File: config.mk
export PLATFORM = ihp-sg13g2
export DESIGN_NAME = uart_tx_sequencer
export DESIGN_NICKNAME = d
export VERILOG_FILES = /design/src/rtl/uart_tx_sequencer.sv
export SDC_FILE = /design/constraint.sdc
export NUM_CORES = 1
export LEC_CHECK = 0
export BUFFER_PORTS_ARGS = -buffer_cell sg13g2_buf_4
export CAP_MARGIN = 25
export CORE_MARGIN = 20
export CORE_UTILIZATION = 51
export DETAILED_ROUTE_END_ITERATION = 12
export PLACE_DENSITY_LB_ADDON = 0.08
export SLEW_MARGIN = 25
export SYNTH_ARGS = -nofsm -noshare
export SYNTH_HDL_FRONTEND = slang
export SYNTH_SLANG_ARGS = --single-unit
File: constraint.sdc
create_clock -name clk -period 0.9 [get_ports clk]
set_input_delay 0 -clock clk [delete_from_list [all_inputs] [get_ports clk]]
set_output_delay 0 -clock clk [all_outputs]
set_load 0.02 [all_outputs]
File: src/rtl/uart_tx_sequencer.sv
// Sends a fixed four-byte message to a UART transmitter on a start pulse,
// handshaking each byte against Tx_BUSY and flagging a missing busy acknowledge.
module uart_tx_sequencer #(
    parameter logic [7:0] MSG0        = 8'hAA,
    parameter logic [7:0] MSG1        = 8'h55,
    parameter logic [7:0] MSG2        = 8'hCC,
    parameter logic [7:0] MSG3        = 8'h89,
    parameter int         ACK_TIMEOUT = 16
) (
    input  logic       clk,
    input  logic       reset,
    input  logic       start,
    input  logic       Tx_BUSY,
    output logic [7:0] Tx_DATA,
    output logic       Tx_WR,
    output logic [1:0] byte_idx,
    output logic       seq_busy,
    output logic       seq_done,
    output logic       tx_error
);

    typedef enum logic [2:0] {
        IDLE,
        WRITE,
        WAIT_HI,
        WAIT_LO,
        DONE
    } state_t;

    localparam logic [7:0] CNT_LAST = 8'(ACK_TIMEOUT - 1);

    state_t     state_q, state_d;
    logic [7:0] data_q, data_d;
    logic       wr_q, wr_d;
    logic [1:0] idx_q, idx_d;
    logic       busy_q, busy_d;
    logic       done_q, done_d;
    logic       err_q, err_d;
    logic [7:0] cnt_q, cnt_d;

    function automatic logic [7:0] msg_byte(input logic [1:0] idx);
        case (idx)
            2'd0:    return MSG0;
            2'd1:    return MSG1;
            2'd2:    return MSG2;
            default: return MSG3;
        endcase
    endfunction

    // Outputs are computed alongside the next state so every output is a flop.
    always_comb begin
        state_d = state_q;
        data_d  = data_q;
        wr_d    = 1'b0;
        idx_d   = idx_q;
        busy_d  = busy_q;
        done_d  = 1'b0;
        err_d   = 1'b0;
        cnt_d   = cnt_q;

        case (state_q)
            IDLE: begin
                idx_d  = 2'd0;
                busy_d = 1'b0;
                cnt_d  = 8'd0;
                if (start && !Tx_BUSY) begin
                    state_d = WRITE;
                    wr_d    = 1'b1;
                    data_d  = msg_byte(2'd0);
                    busy_d  = 1'b1;
                end
            end

            WRITE: begin
                state_d = WAIT_HI;
                cnt_d   = 8'd0;
            end

            // Busy acknowledge wins over a timeout landing on the same edge.
            WAIT_HI: begin
                if (Tx_BUSY) begin
                    state_d = WAIT_LO;
                end else if (cnt_q == CNT_LAST) begin
                    state_d = IDLE;
                    err_d   = 1'b1;
                    busy_d  = 1'b0;
                    idx_d   = 2'd0;
                    cnt_d   = 8'd0;
                end else if (cnt_q != 8'hFF) begin
                    cnt_d = cnt_q + 8'd1;
                end
            end

            WAIT_LO: begin
                if (!Tx_BUSY) begin
                    if (idx_q != 2'd3) begin
                        state_d = WRITE;
                        idx_d   = idx_q + 2'd1;
                        wr_d    = 1'b1;
                        data_d  = msg_byte(idx_q + 2'd1);
                    end else begin
                        state_d = DONE;
                        done_d  = 1'b1;
                    end
                end
            end

            DONE: begin
                state_d = IDLE;
                busy_d  = 1'b0;
                idx_d   = 2'd0;
            end

            default: begin
                state_d = IDLE;
                busy_d  = 1'b0;
                idx_d   = 2'd0;
            end
        endcase
    end

    always_ff @(posedge clk or negedge reset) begin
        if (!reset) begin
            state_q <= IDLE;
            data_q  <= 8'h00;
            wr_q    <= 1'b0;
            idx_q   <= 2'd0;
            busy_q  <= 1'b0;
            done_q  <= 1'b0;
            err_q   <= 1'b0;
            cnt_q   <= 8'd0;
        end else begin
            state_q <= state_d;
            data_q  <= data_d;
            wr_q    <= wr_d;
            idx_q   <= idx_d;
            busy_q  <= busy_d;
            done_q  <= done_d;
            err_q   <= err_d;
            cnt_q   <= cnt_d;
        end
    end

    assign Tx_DATA  = data_q;
    assign Tx_WR    = wr_q;
    assign byte_idx = idx_q;
    assign seq_busy = busy_q;
    assign seq_done = done_q;
    assign tx_error = err_q;

endmodule
# --- Word level (Yosys, flattened, before mapping) ---
# Index checks and enable logic that the tools add are counted.
word_totals:
  register_bits: 25
  inputBits: 4
  output_inout_bits: 14
  wordCells: 73
classes:
  n_addsub: 2
  n_eq_ne: 15
  muxes: 33
  bitwise_logic: 2
  n_reduce_logical: 13
op_table:
  columns: ["op", "count"]
  rows:
  - ["$mux W8", 6]
  - ["$pmux W8 S2", 2]
  - ["$pmux W8 S3", 1]
  - ["$mux W3", 5]
  - ["$ne A2 B2 Y1 const B", 6]
  - ["$pmux W3 S4", 1]
  - ["$mux W1", 11]
  - ["$reduce_and A3 Y1", 3]
  - ["$add A8 B1 Y8 const B", 1]
  - ["$eq A8 B4 Y1 const B", 1]
  - ["$mux W2", 4]
  - ["$ne A8 B8 Y1 const B", 1]
  - ["$eq A3 B2 Y1 const B", 2]
  - ["$ne A3 B3 Y1 const B", 2]
  - ["$pmux W2 S3", 1]
  - ["$reduce_and A5 Y1", 1]
  - ["$reduce_and A4 Y1", 1]
  - ["$reduce_bool A2 Y1", 2]
  - ["$reduce_or A2 Y1", 2]
  - ["$eq A3 B1 Y1 const B", 1]
  - ["$logic_not A3 Y1", 1]
  - ["$pmux W1 S3", 1]
  - ["$add A2 B1 Y2 const B", 1]
  - ["$eq A2 B1 Y1 const B", 1]
  - ["other kinds (6)", 7]

# --- Depth between registers and ports, before layout ---
# Gate-level depths: netlist (run 1).
depth:
  word_depth: 6
  ltp_mapped: 6

# --- Least setup slack after synthesis (run 1) ---
# No wires, ideal clock.
synth_timing:
  path_kind: "reg2reg"
  startpoint: "register cnt_q[0]"
  endpoint: "register idx_q[0] (netlist: byte_idx[0])"
  arrival_ns: 0.898
  required_time_ns: 0.777
  setup_slack_ns: -0.122
  stages_incl_launch_ff: 7
  synth_period_minus_slack_ns: 1.022
  cell_sequence: "dfrbpq_1 -> and4_1 -> buf_8 -> nand3b_1 -> a221oi_1 -> nand2b_1 -> a21oi_1"
synth_via:
  elab_chain_len: 3
synth_lines:
  columns: ["element", "line", "rtl"]
  rows:
  - ["start, declared", "39", "logic [7:0] cnt_q, cnt_d;"]
  - ["start signal, assigned", "140", "cnt_q <= cnt_d;"]
  - ["$eq A8 B4 Y1", "83", "end else if (cnt_q == CNT_LAST) begin"]
  - ["$ne A2 B2 Y1 (no line)", null, null]
  - ["$reduce_and A5 Y1 (no line)", null, null]
  - ["end signal, assigned", "136", "idx_q <= idx_d;"]
  - ["end, declared", "35", "logic [1:0] idx_q, idx_d;"]
# No other way between the ends.
# A chain may end at the register's enable or synchronous reset.

# --- Worst setup path after layout (run 1) ---
layout_timing:
  startpoint: "register cnt_q[3]"
  endpoint: "register cnt_q[0]"
layout_via:
  elab_chain_len: 4
  word_cells_on_any_way: 7
  classes_between: "3 x eq/ne; 3 x mux; 1 x reduce/logical"
layout_lines:
  columns: ["element", "line", "rtl"]
  rows:
  - ["$eq A8 B4 Y1", "83", null]
  - ["$mux W8", "83", null]
  - ["$mux W8", "81", "if (Tx_BUSY) begin"]
  - ["$pmux W8 S2", "61", "case (state_q)"]
# Several ways; a longest one is shown, not always the timed one. The select of a mux whose other input is x is not followed.

==> qor.txt, run 1 <==
Status - finished, violations left
Failing checks - negative setup slack
Finished Layout Cells - 205
Cell Area, Placed - 2660 µm²
DR pass1 iterations - 4
Drt via density - 5.81
Critical path arrival - 1130 ps
Routed Antenna Nets - 0
First-pass GRT wire length - 6540 µm
Final nets - 208
Root buf cell - buf_2
Clock-pin slew on the worst setup and hold paths - 70 ps
Metal3 WL - 1840 µm
R2R cell count - 6
Max-slew violations - 0
Area Overhead vs Synth - 41.2%
Post-synthesis sequential area ratio - 50.5%
CP Launch Point - cnt_q[3]
CP required - 980 ps
Die Wd - 105 µm
Cells after Synth - 131
Rel. slew slack - 91.0%
Worst VDD drop - 9.26 mV
CP Capture Type - flip-flop
Metal4 routed WL - 238 µm
Worst Hold Slack - 89.5 ps
Worst reg2reg startpoint - cnt_q[3]
Crit path capture - cnt_q[0]
Net Count, Synth - 135
Peak Freq - 0.951 GHz
CP Class - flip-flop to flip-flop
Post-layout instance area - 3010 µm²
# Taps - 0
Wire length per cell - 21.8 µm
Slowest CP cell - dfrbpq_1
Initial antenna violation count - 0
Setup violators final - 17
Ratio of cells with drive above 1 in the final layout - 32.7%
H-tree Lvls - 2
Die area - 11000 µm²
PwrDens - 1480 nW/µm²
Final min period - 1050 ps
DRC viols - 0
Critical-path cell list - and4_1, buf_2, and3_1, a21oi_2, buf_8, o21ai_1
Syn Std Cell Area - 2130 µm²
CTS Sinks - 22
Hold crit path type - primary input to flip-flop
Setup Skew - 10.9 ps
DR iter-0 viols - 55
TritonCTS clock tree - built
Global route total overflow - 0
Row Count - 16
Worst-skew pair later-pin latency - 200 ps
Fin util - 77.4%
Max-fanout violation count - 0
Fin crit share - 117%
Post-DP HPWL - 3100 µm
Die H - 105 µm
Placed cells - 186
Effective utilization at floorplan - 54.9%
Post-Route WL - 4470 µm
Syn_area_per_cell - 16.3 µm²
Worst reg2reg path endpoint - cnt_q[0]
Via count - 1192
Num ports - 18
Nature of the critical path startpoint - flip-flop
CP Max Fanout - 6
RSZ-0062 raised after global routing - yes
Crit-path max cell delay - 200 ps
Worst slew pin tran - 227 ps
Synth cell types - 28
Final worst slack - -151 ps
Metal2 WL - 2400 µm
TritonCTS buffer count - 5
Core Box Area - 3890 µm²
Number of global-route vias before repair - 1127
Routability cong. - 0.473
Fillers - 169
Final hold violations - 0
Ys Warns - 1
Leak pwr - 0.0786 µW
R2R setup slack - -150 ps
Max Cap Viol - 0
Largest net degree at the start of global routing - 9
IO Port Bufs - 17
Ant diodes - 0
All-Layer GR Usage - 5.56%
Clock buffer depth - 2
Register bit total from synthesis - 22
## critical path, delay by kind of cell, from the launching register on
family                 cells  cell delay, ps
and+or+nand+nor            2             310
AOI/OAI and AO/OA          2             210
buffers and inverters      2             200
DFF                        1             200
## layout by cell type (no fill, tap or decap)
cell type	instances
a21oi_2	6
nor4_1	2
buf_4	19
buf_2	12
nor2_1	5
a22oi_1	3
a21oi_1	6
nand3b_1	1
nand2b_2	1
a221oi_1	2
inv_1	12
buf_8	6
dfrbpq_1	16
nand2_2	4
nand2_1	8
dlygate4sd3_1	1
o21ai_1	10
mux2_1	4
a21o_1	3
buf_1	42
nand3_1	7
or2_1	3
nor4_2	1
nand2b_1	2
nor2b_1	3
nor3_2	7
and3_1	1
nor3_1	2
nor2_2	3
and4_1	2
nand4_1	1
or3_1	1
dfrbpq_2	6
and2_2	2
and2_1	1
## report_power, final
| part | switching [µW] | internal (µW) |
|---|---|---|
| combinational | 1070 | 1140 |
| sequential | 139 | 1780 |
| clock | 207 | 130 |
## through the flow
stage	setup WS, ps	setup TNS [ps]	total power, µW
final	-151	-1670	4460
after global routing	-210	-2860	4710
after CTS	-142	-1570	4090
after detailed placement	-128	-1390	3700
after global placement	-92.6	-911	3660
after floorplan	-104	-753	2910
## metal layers
| metal | GRT usage [%] | part of all wire [%] | vias to the layer above |
|---|---|---|---|
| Metal5 | 0 | 0 | - |
| Metal4 | 0 | 5.3 | 0 |
| Metal3 | 8.60 | 41 | 41 |
| Metal2 | 14.5 | 54 | 533 |
| Metal1 | - | - | 618 |
## sequential cells by signal, summed over array words and instances (netlist names)
| register | count |
|---|---|
| Tx_DATA | 5 |
| Tx_WR | 1 |
| byte_idx | 2 |
| cnt_q | 8 |
| seq_busy | 1 |
| seq_done | 1 |
| state_q | 3 |
| tx_error | 1 |
## synthesized netlist by cell type
cell / n / share of area [%]
a21oi_2: 1 / 0.68
and3_1: 1 / 0.60
a22oi_1: 3 / 1.5
nand4_1: 1 / 0.51
nor2b_1: 3 / 1.3
buf_4: 2 / 1.4
a221oi_1: 2 / 1.4
nor3_2: 1 / 0.77
and4_1: 2 / 1.4
nand2b_1: 3 / 1.3
inv_1: 10 / 2.6
a21oi_1: 11 / 4.7
and2_1: 3 / 1.3
buf_1: 3 / 1.0
nor4_1: 3 / 1.5
nand3_1: 7 / 3.0
or2_1: 3 / 1.3
a21o_1: 3 / 1.8
nand3b_1: 1 / 0.60
dfrbpq_1: 22 / 51
nor2_1: 8 / 2.7
nand2_1: 12 / 4.1
or3_1: 1 / 0.60
mux2_1: 4 / 3.4
buf_8: 2 / 2.2
buf_2: 1 / 0.43
o21ai_1: 10 / 4.3
nor3_1: 8 / 3.4
## timing repair
action / CTS / global route
resized for setup: 5 / 32
pin swaps: 9 / 13
hold buffers: 1 / 0
gates cloned: 0 / 0
setup endpoints to repair: 21 / 22
hold endpoints to repair: 1 / 0
setup buffers: 4 / 8
## layout make-up
class / count / area [µm²] / share of cell area (%)
Sequential cell: 22 / 1090 / 36.1
Clock inverter: 2 / 10.9 / 0.361
Timing Repair Buffer: 74 / 795 / 26.4
Clock buffer: 6 / 52.6 / 1.75
Multi-Input combinational cell: 91 / 1010 / 33.6
Inverter: 10 / 54.4 / 1.81
## how the worst min path moves through the flow
stage / endpoint / slack (ps) / cells past startpoint / startpoint
3_3_place_gp: cnt_q[3] / 220 / 1 / reset
3_5_place_dp: cnt_q[3] / 220 / 1 / reset
5_1_grt: state_q[2] / 80 / 3 / Tx_BUSY
2_1_floorplan: Tx_DATA[0] / 100 / 0 / reset
4_1_cts: seq_done / 50 / 3 / Tx_BUSY
6_report: state_q[2] / 90 / 3 / Tx_BUSY
## cells by family (layout without fill, tap and decap cells)
logic type / after synthesis / after routing / synth area share (%)
AND/OR/NAND/NOR: 57 / 57 / 24.2
AO/OA/AOI/OAI: 30 / 30 / 14.3
flip-flops: 22 / 22 / 50.5
buffers and inverters: 18 / 92 / 7.57
multiplexers: 4 / 4 / 3.40
No activity file was read; power rests on OpenSTA's default activity.
==> run 2: changes to the inputs <==
PLACE_DENSITY = 0.77   (was not set)
PLACE_DENSITY_LB_ADDON = not set   (was 0.08)
==> run 2 against run 1 <==
The run still ends with negative setup slack unresolved. Global-route usage increased by 0.64 points. Maximum frequency increased by 1.1%. Power increased by 2.3%. Die area unchanged. Sequential power about the same. Largest power group unchanged.
==> qor.txt, run 2 (synthesis gave the netlist of run 1 again) <==
Ant diodes - 0 (unchanged)
Placed cells - 187 (+0.54%)
Peak Freq - 0.962 GHz (+1.1%)
All-Layer GR Usage - 6.20% (+0.64 points)
Max Cap Viol - 0 (unchanged)
Area Overhead vs Synth - 41.9%
Fillers - 152 (-10%)
Row Count - 16 (unchanged)
Metal3 WL - 1890 µm (+3.2%)
Wire length per cell - 21.8 µm (-0.22%)
Critical path arrival - 1110 ps (-20 ps)
R2R setup slack - -140 ps (about the same)
Total power - 4570 µW (+2.3%)
Multi-input gate area - 1000 µm² (-0.72%)
Num ports - 18 (unchanged)
Global route total overflow - 0 (unchanged)
CP Class - flip-flop to flip-flop
Comb pwr share - 50.4% (+0.8 points)
Core Box Area - 3890 µm² (unchanged)
Hold Path End - seq_busy
CP Capture Type - flip-flop
Worst reg2reg path endpoint - cnt_q[2]
Worst Hold Slack - 106 ps (+16.9 ps)
Internal power - 3090 µW (+1.4%)
Worst slew pin tran - 218 ps (-9.11 ps)
CTS Sinks - 22 (unchanged)
Leading cell types in the layout, fill and taps excluded - 50 x buf_1, 17 x buf_4, 15 x dfrbpq_1
Final hold violations - 0 (unchanged)
Metal4 routed WL - 254 µm (+6.7%)
Effective utilization at floorplan - 54.9% (unchanged)
Status - finished, violations left
Failing checks - negative setup slack
Final worst slack - -140 ps (+11.7 ps)
DR pass1 iterations - 4 (unchanged)
Worst reg2reg startpoint - cnt_q[2]
Via count - 1239 (+3.9%)
IO Port Bufs - 17 (unchanged)
Sw frac - 32.4% (+0.60 points)
Final setup TNS - -1930 ps (-267 ps)
PwrDens - 1510 nW/µm² (+1.7%)
TritonCTS buffer count - 5 (unchanged)
Die Wd - 105 µm (unchanged)
Final min period - 1040 ps (-11.7 ps)
First-pass GRT wire length - 7360 µm (+12%)
Critical hold path startpoint - Tx_BUSY
CP required - 970 ps (about the same)
Routability cong. - 0.487 (+3.1%)
Final nets - 213 (+2.4%)
Drt via density - 5.90 (+1.5%)
Largest register FFs - 8 (unchanged)
DRC viols - 0 (unchanged)
Max-fanout violation count - 0 (unchanged)
Worst hold path cell count - 4 (+1)
Setup violators final - 21 (+4)
Metal2 WL - 2410 µm (+0.63%)
Setup Skew - 16.9 ps (+5.97 ps)
Clock power share - 7.6% (about the same)
Clock buffer depth - 2 (unchanged)
Rel. slew slack - 91.3% (+0.36 points)
Nature of the critical path startpoint - flip-flop
Post-Route WL - 4570 µm (+2.2%)
TritonCTS clock tree - built
Number of global-route vias before repair - 1151 (+2.1%)
R2R cell count - 6 (unchanged)
Finished Layout Cells - 210 (+2.4%)
Post-DP HPWL - 3410 µm (+10%)
Ratio of cells with drive above 1 in the final layout - 30.0% (-2.7 points)
CP Max Fanout - 4 (-2)
Net Sw Power - 1480 µW (+4.2%)
Top reg by flops - cnt_q
Die area - 11000 µm² (unchanged)
RSZ-0062 raised after global routing - yes
Fin crit share - 116% (-1.3 points)
Worst-skew pair later-pin latency - 210 ps (about the same)
Initial antenna violation count - 0 (unchanged)
Routed Antenna Nets - 0 (unchanged)
H-tree Lvls - 2 (unchanged)
Hold crit path type - primary input to flip-flop
DR iter-0 viols - 72 (+31%)
Sequential Power Share - 42.0% (-0.9 points)
Leak pwr - 0.0803 µW (+2.2%)
Root buf cell - buf_2
Reg area - 1090 µm² (+0.17%)
Largest net degree at the start of global routing - 9 (unchanged)
Max-slew violations - 0 (unchanged)
Clock-pin slew on the worst setup and hold paths - 80 ps (about the same)
Die H - 105 µm (unchanged)
# Taps - 0 (unchanged)
Most common cell after layout, fill and taps aside - buf_1
Worst VDD drop - 11.0 mV (+19%)
run 2: cell types whose count changed in the layout (fill, tap and decap cells not counted), sizes merged:
cell  previous run  this run
buf             79        84
run 2: area by class of cell:
class | count | share of cell area [%]
multi-input combinational | 91 | 33.1
clock inverter | 2 | 0.359
timing repair buffer | 79 | 26.9
sequential | 22 | 36.0
inverter | 10 | 1.86
clock buffer | 6 | 1.74
run 2: worst max path at each step:
stage,end,depth (start not counted),start,slack (ps)
CTS,cnt_q[2],6,cnt_q[2],-130
global placement,cnt_q[1],6,state_q[0],-120
floorplan,byte_idx[0],6,cnt_q[2],-100
detailed placement,cnt_q[1],6,state_q[0],-180
global route,cnt_q[2],6,cnt_q[2],-210
finish,cnt_q[2],6,cnt_q[2],-140
run 2: what timing repair did:
action | CTS | global route
setup endpoints to repair | 21 | 22
hold buffers | 1 | 0
hold endpoints to repair | 3 | 0
resized for setup | 21 | 10
setup buffers | 12 | 6
pin swaps | 15 | 3
run 2: layer usage:
metal | GRT usage [%] | vias up | share of wire, %
Metal5 | 0 | - | 0.22
Metal4 | 0.136 | 2 | 5.6
Metal3 | 8.40 | 49 | 41
Metal2 | 17.6 | 559 | 53
Metal1 | - | 629 | -
run 2: power by group through the flow:
stage | registers [µW] | clock network [µW] | logic, µW
after CTS | 1920 | 354 | 2070
final | 1920 | 348 | 2300
after global placement | 1920 | 0 | 1740
after global routing | 1940 | 392 | 2490
after detailed placement | 1930 | 0 | 1810
after floorplan | 2020 | 0 | 889
run 2: critical path, cell delays in order (launching register included):
cell and delay [ps]:
dfrbpq_2 200, and4_1 190, and3_1 160, a21oi_2 90, buf_2 110, buf_2 80
o21ai_1 80
run 2: metrics by stage:
step / utilization [%] / setup slack (ps) / instance area (µm²)
5_1_grt: 77.8 / -210 / 3030
4_1_cts: 75.2 / -130 / 2920
2_1_floorplan: - / -104 / 2150
3_3_place_gp: 68.5 / -123 / 2670
3_5_place_dp: 68.5 / -178 / 2670
6_report: 77.8 / -140 / 3030
==> run 3: changes to the inputs <==
==> constraint.sdc (replaced) <==
create_clock -name clk -period 0.9 [get_ports clk]
set_input_delay 0 -clock clk [delete_from_list [all_inputs] [get_ports clk]]
set_output_delay 0 -clock clk [all_outputs]
set_load 0.005 [all_outputs]
==> run 3 against run 2 <==
The run still ends with negative setup slack unresolved. First-iteration DRC count grew 53%. Sequential share of layout area grew 0.49 points. Maximum frequency shrank 4.6%. Die area is the same. Hold slack lost 43 ps. Clock skew grew 5.2 ps. Cell count grew 0.95%. Clock power grew 5%. Non-clock buffer count grew 2. Worst setup slack lost 51 ps. Largest power group unchanged.
==> qor.txt, run 3 (synthesis gave the netlist of run 1 again) <==
Slowest CP cell - dfrbpq_2
CP Class - flip-flop to flip-flop
Row Count - 16 (unchanged)
TritonCTS clock tree - built
H-tree Lvls - 2 (unchanged)
Die H - 105 µm (unchanged)
Worst-skew pair later-pin latency - 220 ps (about the same)
CP Capture Type - flip-flop
First-pass GRT wire length - 7290 µm (-0.88%)
Cell Area, Placed - 2680 µm² (+0.48%)
Hold crit path type - primary input to flip-flop
Worst slew pin tran - 214 ps (-3.95 ps)
Final setup TNS - -2200 ps (-263 ps)
Root buf cell - buf_2
Effective utilization at floorplan - 54.9% (unchanged)
All-Layer GR Usage - 6.27% (+0.068 points)
Max Cap Viol - 0 (unchanged)
Clock-pin slew on the worst setup and hold paths - 90 ps (about the same)
CP required - 1010 ps (+40 ps)
Die Wd - 105 µm (unchanged)
Routability cong. - 0.493 (+1.3%)
Final min period - 1090 ps (+50.7 ps)
Post-DP HPWL - 3610 µm (+5.7%)
RSZ-0062 raised after global routing - yes
CTS Sinks - 22 (unchanged)
Critical path arrival - 1200 ps (+90 ps)
Finished Layout Cells - 212 (+0.95%)
Fin crit share - 121% (+5.6 points)
Via count - 1270 (+2.5%)
Final hold violations - 0 (unchanged)
# Taps - 0 (unchanged)
Top reg by flops - cnt_q
Leak pwr - 0.0797 µW (-0.69%)
Post-Route WL - 4770 µm (+4.4%)
Largest register FFs - 8 (unchanged)
Max-slew violations - 0 (unchanged)
CP Launch Point - cnt_q[0]
Area Overhead vs Synth - 39.8%
Clock buffer depth - 2 (unchanged)
DRC viols - 0 (unchanged)
Fillers - 163 (+7.2%)
TritonCTS buffer count - 5 (unchanged)
Status - finished, violations left
CP Max Fanout - 3 (-1)
Worst reg2reg startpoint - cnt_q[0]
Global route total overflow - 0 (unchanged)
Worst VDD drop - 13.7 mV (+24%)
Routed Antenna Nets - 0 (unchanged)
Drt via density - 5.99 (+1.5%)
Critical hold path startpoint - Tx_BUSY
Placed cells - 190 (+1.6%)
Num ports - 18 (unchanged)
Number of global-route vias before repair - 1173 (+1.9%)
Critical path buffers and inverters - 1 (-1)
DR pass1 iterations - 4 (unchanged)
Total power - 4270 µW (-6.4%)
DR iter-0 viols - 110 (+53%)
Final worst slack - -190 ps (-50.7 ps)
Post-layout instance area - 2980 µm² (-1.5%)
PwrDens - 1430 nW/µm² (-5.0%)
Initial antenna violation count - 0 (unchanged)
CP delay by family, top - simple AND/OR/NAND/NOR gates
Setup Skew - 22.1 ps (+5.23 ps)
Core Box Area - 3890 µm² (unchanged)
Final nets - 215 (+0.94%)
Most common cell after layout, fill and taps aside - buf_1
Largest net degree at the start of global routing - 9 (unchanged)
Setup violators final - 20 (-4.8%)
Ant diodes - 0 (unchanged)
Failing checks - negative setup slack
Rel. slew slack - 91.5% (+0.16 points)
Critical-path cell list - and4_1, nand3b_1, buf_2, nand2b_2, a22oi_1, a22oi_1
Nature of the critical path startpoint - flip-flop
Leading cell types in the layout, fill and taps excluded - 50 x buf_1, 18 x buf_4, 16 x dfrbpq_1, 16 x buf_2, 12 x inv_1
Wire length per cell - 22.5 µm (+3.4%)
IO Port Bufs - 17 (unchanged)
Die area - 11000 µm² (unchanged)
Peak Freq - 0.917 GHz (-4.6%)
Most frequent CP cell - a22oi_1
Crit-path max cell delay - 210 ps (about the same)
Ratio of cells with drive above 1 in the final layout - 29.7% (-0.28 points)
Max-fanout violation count - 0 (unchanged)
[run 3: worst register-to-register path, delay by kind of cell, from the launching register on]
family	cells	stage delay (ps)
compound gates	2	190
buf+inv	1	130
flops	1	210
simple gates	3	470
[run 3: layout make-up]
cell class	count	area, µm²	share of cell area, %
Sequential cell	22	1090	36.5
Multi-Input combinational cell	91	996	33.4
Timing Repair Buffer	81	780	26.2
Inverter	10	54.4	1.82
Clock buffer	6	52.6	1.76
Clock inverter	2	10.9	0.365
[run 3: per-stage QoR]
step | util [%] | hold WS [ps] | worst slack, ps
after CTS | 73.7 | 45.0 | -152
after global routing | 76.7 | 55.4 | -239
after floorplan | - | 97.0 | -104
after global placement | 68.8 | 205 | -133
final | 76.7 | 63.1 | -190
after detailed placement | 68.8 | 208 | -189
[run 3: path summary, 6_finish.rpt]
check | to | slack [ps] | cells after the start
worst max register to register | state_q[0] | -190 | 6
worst min-delay path | state_q[2] | 60 | 3
min in group asynchronous | cnt_q[0] | 360 | 2
worst min register to register | Tx_DATA[0] | 310 | 2
max in group asynchronous | seq_done | 250 | 3
worst max-delay path | state_q[0] | -190 | 6
[run 3: power by group]
part | internal [µW] | switching (µW)
registers | 1770 | 116
clock network | 131 | 234
logic | 1040 | 987
total | 2940 | 1340
[run 3: layer usage]
layer	part of all wire [%]	vias to the layer above	GRT usage, %	wire [µm]
Metal2	51	557	17.5	2460
Metal5	0	-	0	0
Metal4	8.6	0	0.591	411
Metal3	40	76	8.34	1900
Metal1	-	637	-	-
[run 3: what timing repair did]
item,CTS,global route
setup endpoints to repair,21,21
setup buffers,10,9
pin swaps,13,11
gates resized for setup,17,14
hold buffers,1,0
hold endpoints to repair,4,0
